$ cat src/rtl/apb_bridge_pkg.sv
// apb_bridge_pkg: shared APB widths, responder state encodings and default ID register value
package apb_bridge_pkg;
  localparam int APB_ADDR_W = 32;
  localparam int APB_DATA_W = 32;
  localparam logic [APB_DATA_W-1:0] DEF_ID_VALUE = 32'hA5B0_0001;
  typedef enum logic [1:0] {
    ST_IDLE = 2'd0,
    ST_WAIT = 2'd1,
    ST_RESP = 2'd2
  } apb_state_t;
endpackage

$ cat src/rtl/apb_slave_regfile_if.sv
// apb_slave_regfile_if: APB bus signals between bridge (master) and responder (slave)
interface apb_slave_regfile_if;
  logic [2:0] psel;
  logic penable;
  logic pwrite;
  logic [apb_bridge_pkg::APB_ADDR_W-1:0] paddr;
  logic [apb_bridge_pkg::APB_DATA_W-1:0] pwdata;
  logic [apb_bridge_pkg::APB_DATA_W-1:0] prdata;
  logic pready;
  logic pslverr;
  modport master(output psel, penable, pwrite, paddr, pwdata, input prdata, pready, pslverr);
  modport slave(input psel, penable, pwrite, paddr, pwdata, output prdata, pready, pslverr);
endinterface

$ cat src/rtl/apb_regbank.sv
// apb_regbank: NUM_REGS x 32 register bank, sync write, async read, register 0 fixed to ID_VALUE
module apb_regbank
  import apb_bridge_pkg::*;
#(
  parameter int NUM_REGS = 16,
  parameter logic [APB_DATA_W-1:0] ID_VALUE = DEF_ID_VALUE,
  localparam int IW = NUM_REGS > 1 ? $clog2(NUM_REGS) : 1
) (
  input  logic                  hclk,
  input  logic                  hreset,
  input  logic                  we,
  input  logic [IW-1:0]         waddr,
  input  logic [APB_DATA_W-1:0] wdata,
  input  logic [IW-1:0]         raddr,
  output logic [APB_DATA_W-1:0] rdata
);
  logic [APB_DATA_W-1:0] regs [NUM_REGS];
  always_ff @(posedge hclk) begin
    if (hreset) begin
      for (int i = 0; i < NUM_REGS; i++) regs[i] <= '0;
    end else if (we && waddr != '0) begin
      regs[waddr] <= wdata;
    end
  end
  assign rdata = raddr == '0 ? ID_VALUE : regs[raddr];
endmodule

$ cat src/rtl/apb_slave_regfile.sv
// apb_slave_regfile: APB responder with programmable wait states serving a 32-bit register bank
module apb_slave_regfile
  import apb_bridge_pkg::*;
#(
  parameter int SLV_IDX = 0,
  parameter int NUM_REGS = 16,
  parameter int WAIT_STATES = 0,
  parameter logic [APB_DATA_W-1:0] ID_VALUE = DEF_ID_VALUE,
  localparam int IW = NUM_REGS > 1 ? $clog2(NUM_REGS) : 1
) (
  input logic hclk,
  input logic hreset,
  apb_slave_regfile_if.slave bus
);
  apb_state_t state, nxt;
  logic [3:0] cnt, cnt_n;
  logic [APB_ADDR_W-1:0] addr, a;
  logic [APB_DATA_W-1:0] wdata, rdata;
  logic write, w, sel, setup, err, we, unused;
  logic [7:0] idx;
  assign sel = bus.psel[SLV_IDX];
  assign setup = sel & ~bus.penable;
  // Decode the live bus in IDLE (zero-wait entry to RESP) and the captured request otherwise
  assign a = state == ST_IDLE ? bus.paddr : addr;
  assign w = state == ST_IDLE ? bus.pwrite : write;
  assign idx = a[9:2];
  assign err = (a[1:0] != 2'b00) || ({1'b0, idx} >= 9'(NUM_REGS)) || (w && idx == 8'd0);
  assign we = state == ST_RESP && write && !bus.pslverr;
  assign unused = ^{a[31:10], bus.psel};
  always_comb begin
    nxt = state;
    cnt_n = cnt;
    case (state)
      ST_IDLE: if (setup) begin
        nxt = WAIT_STATES == 0 ? ST_RESP : ST_WAIT;
        cnt_n = 4'(WAIT_STATES);
      end
      ST_WAIT: if (!sel) nxt = ST_IDLE;
        else if (cnt == 4'd1) nxt = ST_RESP;
        else cnt_n = cnt - 4'd1;
      default: nxt = ST_IDLE;
    endcase
  end
  always_ff @(posedge hclk) begin
    if (hreset) begin
      state <= ST_IDLE;
      cnt <= '0;
    end else begin
      state <= nxt;
      cnt <= cnt_n;
    end
  end
  always_ff @(posedge hclk) begin
    if (hreset) begin
      addr <= '0;
      write <= 1'b0;
      wdata <= '0;
      bus.prdata <= '0;
      bus.pready <= 1'b0;
      bus.pslverr <= 1'b0;
    end else begin
      if (state == ST_IDLE && setup) begin
        addr <= bus.paddr;
        write <= bus.pwrite;
        wdata <= bus.pwdata;
      end
      bus.pready <= nxt == ST_RESP;
      bus.pslverr <= nxt == ST_RESP && err;
      bus.prdata <= nxt != ST_RESP ? bus.prdata : err ? '0 : w ? bus.prdata : rdata;
    end
  end
  apb_regbank #(.NUM_REGS(NUM_REGS), .ID_VALUE(ID_VALUE)) u_bank (
    .hclk(hclk),
    .hreset(hreset),
    .we(we),
    .waddr(addr[IW+1:2]),
    .wdata(wdata),
    .raddr(idx[IW-1:0]),
    .rdata(rdata)
  );
endmodule
$ cat src/flat_wrapper.sv
// flat-port wrapper written by rule: the top's interface ports become plain ports
module apb_slave_regfile_flat import apb_bridge_pkg::*;
#(
  parameter int SLV_IDX = 0,
  parameter int NUM_REGS = 16,
  parameter int WAIT_STATES = 0,
  parameter logic [APB_DATA_W-1:0] ID_VALUE = DEF_ID_VALUE,
  localparam int IW = NUM_REGS > 1 ? $clog2(NUM_REGS) : 1
)
  (hclk, hreset, bus_psel, bus_penable, bus_pwrite, bus_paddr, bus_pwdata, bus_prdata, bus_pready, bus_pslverr);
  apb_slave_regfile_if bus_i ();
  input logic hclk;
  input logic hreset;
  input wire logic [$bits(bus_i.psel)-1:0] bus_psel;
  input wire logic [$bits(bus_i.penable)-1:0] bus_penable;
  input wire logic [$bits(bus_i.pwrite)-1:0] bus_pwrite;
  input wire logic [$bits(bus_i.paddr)-1:0] bus_paddr;
  input wire logic [$bits(bus_i.pwdata)-1:0] bus_pwdata;
  output wire logic [$bits(bus_i.prdata)-1:0] bus_prdata;
  output wire logic [$bits(bus_i.pready)-1:0] bus_pready;
  output wire logic [$bits(bus_i.pslverr)-1:0] bus_pslverr;
  assign bus_i.psel = bus_psel;
  assign bus_i.penable = bus_penable;
  assign bus_i.pwrite = bus_pwrite;
  assign bus_i.paddr = bus_paddr;
  assign bus_i.pwdata = bus_pwdata;
  assign bus_prdata = bus_i.prdata;
  assign bus_pready = bus_i.pready;
  assign bus_pslverr = bus_i.pslverr;
  apb_slave_regfile #(.SLV_IDX(SLV_IDX), .NUM_REGS(NUM_REGS), .WAIT_STATES(WAIT_STATES), .ID_VALUE(ID_VALUE)) u_core (.hclk(hclk), .hreset(hreset), .bus(bus_i));
endmodule
$ cat config.mk
export PLATFORM = ihp-sg13g2
export DESIGN_NAME = apb_slave_regfile_flat
export DESIGN_NICKNAME = d
export VERILOG_FILES = /design/src/rtl/apb_bridge_pkg.sv /design/src/rtl/apb_slave_regfile_if.sv /design/src/rtl/apb_regbank.sv /design/src/rtl/apb_slave_regfile.sv /design/src/flat_wrapper.sv
export SDC_FILE = /design/constraint.sdc
export NUM_CORES = 1
export LEC_CHECK = 0
export BUFFER_PORTS_ARGS = -buffer_cell sg13g2_buf_4
export CORE_UTILIZATION = 50
export CTS_CLUSTER_DIAMETER = 40
export DETAILED_ROUTE_END_ITERATION = 7
export PLACE_DENSITY = 0.79
export RECOVER_POWER = 25
export SETUP_SLACK_MARGIN = 0.2
export SLEW_MARGIN = 20
export SYNTH_ARGS = -nofsm -noshare
export SYNTH_HDL_FRONTEND = slang
export SYNTH_SLANG_ARGS = --single-unit
export TNS_END_PERCENT = 100
$ cat constraint.sdc
create_clock -name hclk -period 3.8 [get_ports hclk]
set_input_delay 0.19 -clock hclk [delete_from_list [all_inputs] [get_ports hclk]]
set_output_delay 0.19 -clock hclk [all_outputs]
set_load 0.1 [all_outputs]
==> results of run 1 <==
[worst paths after layout]
check / start / end / slack (ns) / depth (start not counted)
worst max-delay path: u_core.bus.pready / u_core.u_bank.regs[4][28] / 1.28 / 10
worst min-delay path: bus_paddr[4] / u_core.addr[4] / 0.05 / 3
worst max register to register: u_core.bus.pready / u_core.u_bank.regs[4][28] / 1.28 / 10
worst min register to register: u_core.u_bank.regs[4][25] / u_core.u_bank.regs[4][25] / 0.29 / 2
[timing repair]
action,4_1_cts,5_1_grt
hold buffers,36,0
setup buffers,0,0
hold endpoints to repair,36,0
[layer usage]
metal | part of all wire [%] | GRT usage, % | vias to the layer above
Metal1 | - | - | 11600
Metal2 | 50 | 25.1 | 10100
Metal3 | 45 | 17.2 | 632
Metal4 | 4.0 | 0.236 | 14
Metal5 | 0.17 | 0 | -
[flip-flops by register name, indices dropped and copies added (netlist names)]
signal / count
u_core.addr: 10
u_core.bus.prdata: 32
u_core.bus.pready: 1
u_core.bus.pslverr: 1
u_core.cnt: 4
u_core.state: 1
u_core.u_bank.regs: 480
u_core.wdata: 32
u_core.write: 1
[worst max-delay path, stage by stage (launching register included)]
cell	delay, ns
dfrbpq_1	0.17
buf_1	0.16
nand2_1	0.08
nor4_1	0.34
nand3b_1	0.28
nor2b_1	0.42
buf_1	0.30
buf_1	0.24
buf_1	0.22
nand2_1	0.09
o21ai_1	0.06
[layout make-up]
type,count,area (µm²)
Clock buffer,153,6500
Clock inverter,56,415
Fill cell,4985,39400
Inverter,164,893
Multi-Input combinational cell,1973,21300
Sequential cell,562,27500
Tie cell,562,4080
Timing Repair Buffer,479,4140
[where the power goes]
part           internal, W  switching (W)  total [W]
logic             0.000191       0.000380   0.000571
registers          0.00805      0.0000113    0.00806
clock network      0.00552        0.00227    0.00780
[metrics by stage]
stage	hold WS [ns]	power (W)
after floorplan	0.272	0.00849
after global placement	0.280	0.00864
after detailed placement	0.283	0.00865
after CTS	0.00597	0.0164
after global routing	0.00496	0.0167
final	0.0533	0.0164
[placed cells by master, fill, tap and decap left out, drive strengths merged, types with 11 or more instances in the layout]
master,n
a21o,15
nand2,610
nor2b,175
nand4,35
tiehi,562
o21ai,204
mux4,20
nand3,101
a21oi,56
dfrbpq,562
nor2,177
or3,14
or2,40
or4,13
mux2,413
buf,596
nor3,11
a22oi,38
dlygate4sd3,36
a221oi,24
inv,220
[logic make-up after synthesis]
group,count (synthesis),share of synthesized area [%]
and+or+nand+nor,1200,18.4
DFF,562,52.1
buffers and inverters,469,7.51
muxes,433,15.6
AOI/OAI and AO/OA,337,6.27
xor gates and xnor gates,3,0.0824
other,1,0.0137
==> results.sh, run 1 <==
export IMPL_status="complete, but fails checks"
export IMPL_violations="fanout limit"
export IMPL_die_w_um=360
export IMPL_cts_htree_levels=4
export IMPL_cp_start_kind="flop"
export IMPL_gp_congestion=0.488
export IMPL_vias=22300
export IMPL_grt_ovfl_total=0
export IMPL_netlist_top_cells_count="nand2_1 (610), dfrbpq_1 (562), mux2_1 (413), o21ai_1 (204), nor2_1 (176)"
export IMPL_wl_metal2_um=53100
export IMPL_syn_inst=3005
export IMPL_clock_path_buffers=3
export IMPL_yosys_area_top_type_share_pct=52.1
export IMPL_portBuffers=80
export IMPL_grt_pass1_wl_um=162000
export IMPL_grt_max_degree=17
export IMPL_critPathMaxFanout=8
export IMPL_final_area_um2=64900
export IMPL_synth_ff_type="dfrbpq_1"
export IMPL_hold_class="input pin to flop"
export IMPL_setup_tns_ns=0
export IMPL_fin_crit_ns=2.52
export IMPL_drc=0
export IMPL_firstDrtPassIters=4
export IMPL_final_util_pct=62.2
export IMPL_fin_skew_ns=0.00895
export IMPL_synth_top_area_cell="dfrbpq_1"
export IMPL_drive_above_1_share_pct=5.98
export IMPL_setup_ws_ns=1.28
export IMPL_synth_distinct_cells=33
export IMPL_cts_root_buffer="buf_16"
export IMPL_initial_core_util_pct=50.7
export IMPL_insertion_delay_ns=0.34
export IMPL_antenna_left=0
export IMPL_drt_iter0_markers=1215
export IMPL_placed_cell_area_um2=57600
export IMPL_grt_pass1_vias=22900
export IMPL_slew_headroom_pct=61.5
export IMPL_antenna_found_initial=0
export IMPL_gr_usage_all_layers_pct=10.4
export IMPL_tritoncts="done"
export IMPL_wl_per_cell_um=26.7
export IMPL_core_area_um2=104000
export IMPL_avgViaCountPerCell=5.66
export IMPL_die_h_um=360
export IMPL_synthTopCellsByArea="dfrbpq_1 (52%), mux2_1 (14%), nand2_1 (8.4%)"
export IMPL_tightest_slew_ns=0.966
export IMPL_synth_warnings=1
export IMPL_cts_buffers=123
export IMPL_p_per_area_nw_per_um2=253
export IMPL_die_area_um2=130000
export IMPL_synth_seq_cells=562
export IMPL_vdd_drop_max_v=0.0117
export IMPL_fanout_violations=1
export IMPL_diodes=0
export IMPL_yosysSeqAreaShare_pct=52.1
export IMPL_setup_viol=0
export IMPL_num_rows=85
export IMPL_fin_cells=3949
export IMPL_wl_metal3_um=47700
export IMPL_synth_area_um2=52800
export IMPL_clock_sinks=562
export IMPL_wl_um=105000
export IMPL_route_metal4_wl_um=4260
export IMPL_avgSynthCellArea_um2=17.6
export IMPL_rsz0062_at_grt="false"
export IMPL_crit_type="flop to flop"
export IMPL_hold_violations=0
export IMPL_cts_repair_resized=0
export IMPL_cp_end_kind="flop"
export IMPL_yosys_cell_count_top_type="nand2_1"
export IMPL_place_ws_ns=1.45
export IMPL_n_tap_cell=0
export IMPL_clkTransAtPathRegs_ns=0.02
export IMPL_dp_hpwl_um=76900
export IMPL_worstPathRequired_ns=4.00
export IMPL_max_cap_violations=0
export IMPL_fmax_ghz=0.398
export IMPL_place_inst=3704
export IMPL_worstPathArrival_ns=2.72
export IMPL_fin_crit_sh_pct=66.2
export IMPL_drv_slew=0
export IMPL_io_pins=105
export IMPL_leakage_nw=2910
export IMPL_fin_nets=3936
export IMPL_syn2layout_area_growth_pct=22.8
Power figures use the tool's default switching activity.
==> inputs of run 2 (changes only) <==
Clock period 3.8 ns to 2.6 ns, I/O delays scaled along.
==> results.sh, run 2 (synthesized netlist as in run 1, its figures left out) <==
export IMPL_cts_htree_levels=4
export IMPL_fmax_ghz=0.428
export IMPL_vdd_drop_max_v=0.0118
export IMPL_crit_end="u_core.u_bank.regs[9][10]"
export IMPL_hold_class="input pin to flop"
export IMPL_setup_viol=0
export IMPL_leakage_nw=2900
export IMPL_final_cell_mix="nand2_1 (610), dfrbpq_1 (562), tiehi (562)"
export IMPL_vias=22600
export IMPL_slew_headroom_pct=70.0
export IMPL_critPathMaxFanout=8
export IMPL_antenna_left=0
export IMPL_fin_crit_ns=2.33
export IMPL_tritoncts="done"
export IMPL_wl_metal3_um=47700
export IMPL_p_clk_share_pct=47.0
export IMPL_num_rows=85
export IMPL_reg2reg_from="u_core.bus.pready"
export IMPL_setup_tns_ns=0
export IMPL_insertion_delay_ns=0.35
export IMPL_drt_iter0_markers=1376
export IMPL_p_switching_w=0.00390
export IMPL_switching_share_pct=16.3
export IMPL_crit_type="flop to flop"
export IMPL_largest_reg_flops=480
export IMPL_placed_cell_area_um2=58000
export IMPL_gr_usage_all_layers_pct=10.6
export IMPL_drc=0
export IMPL_cts_root_buffer="buf_16"
export IMPL_max_cap_violations=0
export IMPL_grt_max_degree=17
export IMPL_syn2layout_area_growth_pct=23.5
export IMPL_rsz0062_at_grt="false"
export IMPL_io_pins=105
export IMPL_r2r_end="u_core.u_bank.regs[9][10]"
export IMPL_comb_power_share_pct=3.6
export IMPL_drive_above_1_share_pct=6.85
export IMPL_core_area_um2=104000
export IMPL_p_per_area_nw_per_um2=366
export IMPL_diodes=0
export IMPL_wl_um=107000
export IMPL_cp_start_kind="flop"
export IMPL_portBuffers=80
export IMPL_initial_core_util_pct=50.7
export IMPL_grt_ovfl_total=0
export IMPL_firstDrtPassIters=5
export IMPL_fin_crit_sh_pct=89.8
export IMPL_cp_end_kind="flop"
export IMPL_place_inst=3730
export IMPL_final_area_um2=65200
export IMPL_fin_skew_ns=0.0140
export IMPL_die_w_um=360
export IMPL_layout_commonest_cell="nand2_1"
export IMPL_drv_slew=0
export IMPL_wl_per_cell_um=27.0
export IMPL_top_register="u_core.u_bank.regs"
export IMPL_grt_pass1_vias=22900
export IMPL_fin_nets=3969
export IMPL_antenna_found_initial=0
export IMPL_rrSetupSlack_ns=0.27
export IMPL_internal_power_w=0.0199
export IMPL_hold_violations=0
export IMPL_fin_cells=3983
export IMPL_route_metal4_wl_um=3410
export IMPL_worstPathArrival_ns=2.53
export IMPL_avgViaCountPerCell=5.66
export IMPL_die_area_um2=130000
export IMPL_seqPwrFrac_pct=49.4
export IMPL_status="complete, but fails checks"
export IMPL_fanout_violations=1
export IMPL_gp_congestion=0.482
export IMPL_largestRegisters="u_core.u_bank.regs x480, u_core.bus.prdata x32, u_core.wdata x32"
export IMPL_rr_worst_depth=8
export IMPL_violations="fanout limit"
export IMPL_tightest_slew_ns=0.752
export IMPL_grt_pass1_wl_um=164000
export IMPL_wl_metal2_um=56300
export IMPL_clock_sinks=562
export IMPL_critPathLaunch="u_core.bus.pready"
export IMPL_clock_path_buffers=3
export IMPL_n_tap_cell=0
export IMPL_die_h_um=360
export IMPL_dp_hpwl_um=78400
export IMPL_worstPathRequired_ns=2.79
export IMPL_clkTransAtPathRegs_ns=0.02
export IMPL_cts_buffers=121
[run 2: area by class of cell]
| cell class | count | area (µm²) |
|---|---|---|
| Timing Repair Buffer | 514 | 4630 |
| Tie cell | 562 | 4080 |
| Inverter | 164 | 893 |
| Multi-Input combinational cell | 1973 | 21300 |
| Fill cell | 4972 | 39000 |
| Clock buffer | 148 | 6340 |
| Sequential cell | 562 | 27500 |
| Clock inverter | 60 | 448 |
[run 2: per-stage QoR]
| step | util [%] | power (W) | worst slack (ns) | hold WS (ns) |
|---|---|---|---|---|
| 3_5_place_dp | 55.6 | 0.0127 | 0.456 | 0.286 |
| 5_1_grt | 62.6 | 0.0243 | 0.140 | 0.0348 |
| 3_3_place_gp | 55.6 | 0.0127 | 0.530 | 0.281 |
| 6_report | 62.6 | 0.0238 | 0.265 | 0.0934 |
| 2_1_floorplan | - | 0.0124 | 0.826 | 0.236 |
| 4_1_cts | 62.8 | 0.0238 | 0.427 | 0.0116 |
[run 2: how the worst min path moves through the flow]
stage               cells past startpoint                   endpoint  slack (ns)                       from
detailed placement                      2  u_core.u_bank.regs[13][4]        0.29  u_core.u_bank.regs[13][4]
finish                                  4            u_core.state[0]        0.09                bus_psel[0]
global placement                        2  u_core.u_bank.regs[5][22]        0.28  u_core.u_bank.regs[5][22]
floorplan                               2             u_core.addr[0]        0.24               bus_paddr[0]
CTS                                     4            u_core.state[0]        0.01                bus_psel[0]
global route                            4            u_core.state[0]        0.03                bus_psel[0]
[run 2: metal layers]
layer	global-route usage, %	share of wire [%]
Metal5	0	0.038
Metal4	0.120	3.2
Metal3	17.1	44
Metal2	26.1	52
[run 2: power by group through the flow]
stage               Sequential, W  Clock [W]  Combinational (W)
finish                     0.0118     0.0112           0.000864
global route               0.0118     0.0115           0.000941
CTS                        0.0118     0.0112           0.000840
detailed placement         0.0119          0           0.000791
global placement           0.0119          0           0.000784
floorplan                  0.0119          0           0.000542
[run 2: critical path: stages (launching register included)]
cell      delay, ns
dfrbpq_1       0.17
buf_1          0.16
nand2_1        0.08
nor4_1         0.39
nand3_1        0.23
nor2_1         0.62
buf_1          0.32
nand2_1        0.12
o21ai_1        0.07
[run 2: timing repair]
item,CTS,global route
setup buffers,0,0
gates resized for setup,0,0
endpoints found under the hold margin,45,0
hold buffers,45,0
==> inputs of run 3 (changes only) <==
Settings changed: GPL_TIMING_DRIVEN set to 0, PLACE_DENSITY 0.79 to 0.69, REMOVE_ABC_BUFFERS set to 1.
==> results.sh, run 3 (synthesized netlist as in run 1, its figures left out) <==
export IMPL_holdCritStartpoint="bus_paddr[2]"
export IMPL_reg2reg_from="u_core.state[0]"
export IMPL_core_area_um2=104000
export IMPL_cts_buffers=169
export IMPL_n_tap_cell=0
export IMPL_rsz0062_at_grt="true"
export IMPL_max_cap_violations=0
export IMPL_rrSetupSlack_ns=0.23
export IMPL_final_cell_mix="nand2_1 (608), dfrbpq_1 (562), tiehi (562)"
export IMPL_cp_end_kind="flop"
export IMPL_critPathBufInv=4
export IMPL_dp_hpwl_um=93300
export IMPL_critPathMaxFanout=8
export IMPL_tightest_slew_ns=0.466
export IMPL_drc=0
export IMPL_largest_reg_flops=480
export IMPL_die_area_um2=130000
export IMPL_cts_root_buffer="buf_16"
export IMPL_cp_start_kind="flop"
export IMPL_die_h_um=360
export IMPL_final_area_um2=67500
export IMPL_worstPathRequired_ns=2.87
export IMPL_antenna_left=0
export IMPL_wl_um=128000
export IMPL_die_w_um=360
export IMPL_leakage_nw=2800
export IMPL_slew_headroom_pct=81.4
export IMPL_grt_pass1_wl_um=187000
export IMPL_diodes=0
export IMPL_firstDrtPassIters=5
export IMPL_antenna_found_initial=1
export IMPL_largestRegisters="u_core.u_bank.regs x480, u_core.bus.prdata x32, u_core.wdata x32"
export IMPL_top_register="u_core.u_bank.regs"
export IMPL_fmax_ghz=0.422
export IMPL_status="complete, but fails checks"
export IMPL_clock_path_buffers=4
export IMPL_portBuffers=80
export IMPL_clock_sinks=562
export IMPL_grt_ovfl_total=0
export IMPL_final_util_pct=64.7
export IMPL_wl_metal3_um=56300
export IMPL_route_metal4_wl_um=7310
export IMPL_critPathLaunch="u_core.state[0]"
export IMPL_worstPathArrival_ns=2.64
export IMPL_fin_crit_ns=2.37
export IMPL_layout_commonest_cell="nand2_1"
export IMPL_cpMostUsedCell="buf_1"
export IMPL_fin_skew_ns=0.0156
export IMPL_grt_max_degree=17
export IMPL_vias=23600
export IMPL_fin_crit_sh_pct=91.2
export IMPL_avgViaCountPerCell=5.82
export IMPL_critPathTopFamily="buffers and inverters"
export IMPL_insertion_delay_ns=0.40
export IMPL_syn2layout_area_growth_pct=27.7
export IMPL_fin_nets=4036
export IMPL_fanout_violations=1
export IMPL_cp_slowest_cell="buf_1"
export IMPL_gp_congestion=0.486
export IMPL_num_rows=85
export IMPL_wl_metal2_um=63800
export IMPL_hold_violations=0
export IMPL_p_per_area_nw_per_um2=404
export IMPL_drive_above_1_share_pct=7.74
export IMPL_wl_per_cell_um=31.5
export IMPL_drt_iter0_markers=1630
export IMPL_placed_cell_area_um2=57900
export IMPL_initial_core_util_pct=50.7
export IMPL_crit_type="flop to flop"
export IMPL_crit_chain="buf_1 > nor2_1 > buf_1 > nand4_1 > a22oi_1 > and2_1 > buf_1 > buf_1 > nand4_1 > nand3_1"
export IMPL_hold_class="input pin to flop"
export IMPL_violations="fanout limit"
export IMPL_grt_pass1_vias=23600
export IMPL_tritoncts="done"
export IMPL_critPathMaxStageDelay_ns=0.37
export IMPL_gr_usage_all_layers_pct=12.6
export IMPL_clkTransAtPathRegs_ns=0.02
export IMPL_vdd_drop_max_v=0.0114
export IMPL_io_pins=105
export IMPL_setup_viol=0
export IMPL_cts_htree_levels=5
export IMPL_drv_slew=0
export IMPL_p_total_w=0.0272
-- run 3: changes by cell type in the layout (fill, tap and decap cells not counted), sizes merged --
cell,previous run,this run
dlygate4sd3,45,44
inv,224,218
buf,617,686
-- run 3: final timing paths --
| path | endpoint | cells after the start |
|---|---|---|
| min | u_core.addr[2] | 4 |
| min reg2reg | u_core.u_bank.regs[9][16] | 2 |
| max reg2reg | u_core.bus.prdata[19] | 10 |
| max | u_core.bus.prdata[19] | 10 |
-- run 3: layout make-up --
cell class	count	area, µm²
clock buffers	197	8610
clock inverters	54	357
fillers	4938	36800
inverters	164	893
multi-input cells	1973	21300
flip-flops and latches	562	27500
tie cells	562	4080
repair buffers	533	4690
-- run 3: worst register-to-register path, stage by stage, from the launching register on --
cell	delay, ns
dfrbpq_1	0.21
buf_1	0.16
nor2_1	0.20
buf_1	0.23
nand4_1	0.19
a22oi_1	0.21
and2_1	0.17
buf_1	0.25
buf_1	0.38
nand4_1	0.18
nand3_1	0.08
-- run 3: metrics by stage --
step / hold slack [ns] / setup TNS (ns) / setup WS, ns / std cells
4_1_cts: 0.0293 / 0 / 0.205 / 4041
3_3_place_gp: 0.281 / -1338.84 / -6.48 / 3341
2_1_floorplan: 0.183 / -62.32 / -1.50 / 3261
3_5_place_dp: 0.285 / -17.06 / -0.517 / 3743
6_report: 0.0896 / 0 / 0.228 / 4045
5_1_grt: 0.0750 / 0 / 0.169 / 4045
-- run 3: report_power, final --
| part | switching (W) | internal (W) |
|---|---|---|
| Clock | 0.00386 | 0.0107 |
| Sequential | 0.0000134 | 0.0118 |
| Combinational | 0.000639 | 0.000302 |
-- run 3: what timing repair did --
item | in CTS | in global routing
gates resized for setup | 30 | 19
hold endpoints to repair | 45 | 0
setup buffers | 3 | 4
hold buffers | 44 | 0
pin swaps | 1 | 2
cloned | 0 | 0
setup endpoints to repair | 75 | 56
-- run 3: layer usage --
metal / track usage [%] / part of all wire (%) / vias to the layer above
Metal5: 0 / 0.10 / -
Metal3: 20.2 / 44 / 829
Metal2: 30.5 / 50 / 10900
Metal1: - / - / 11900
Metal4: 0.754 / 5.7 / 19
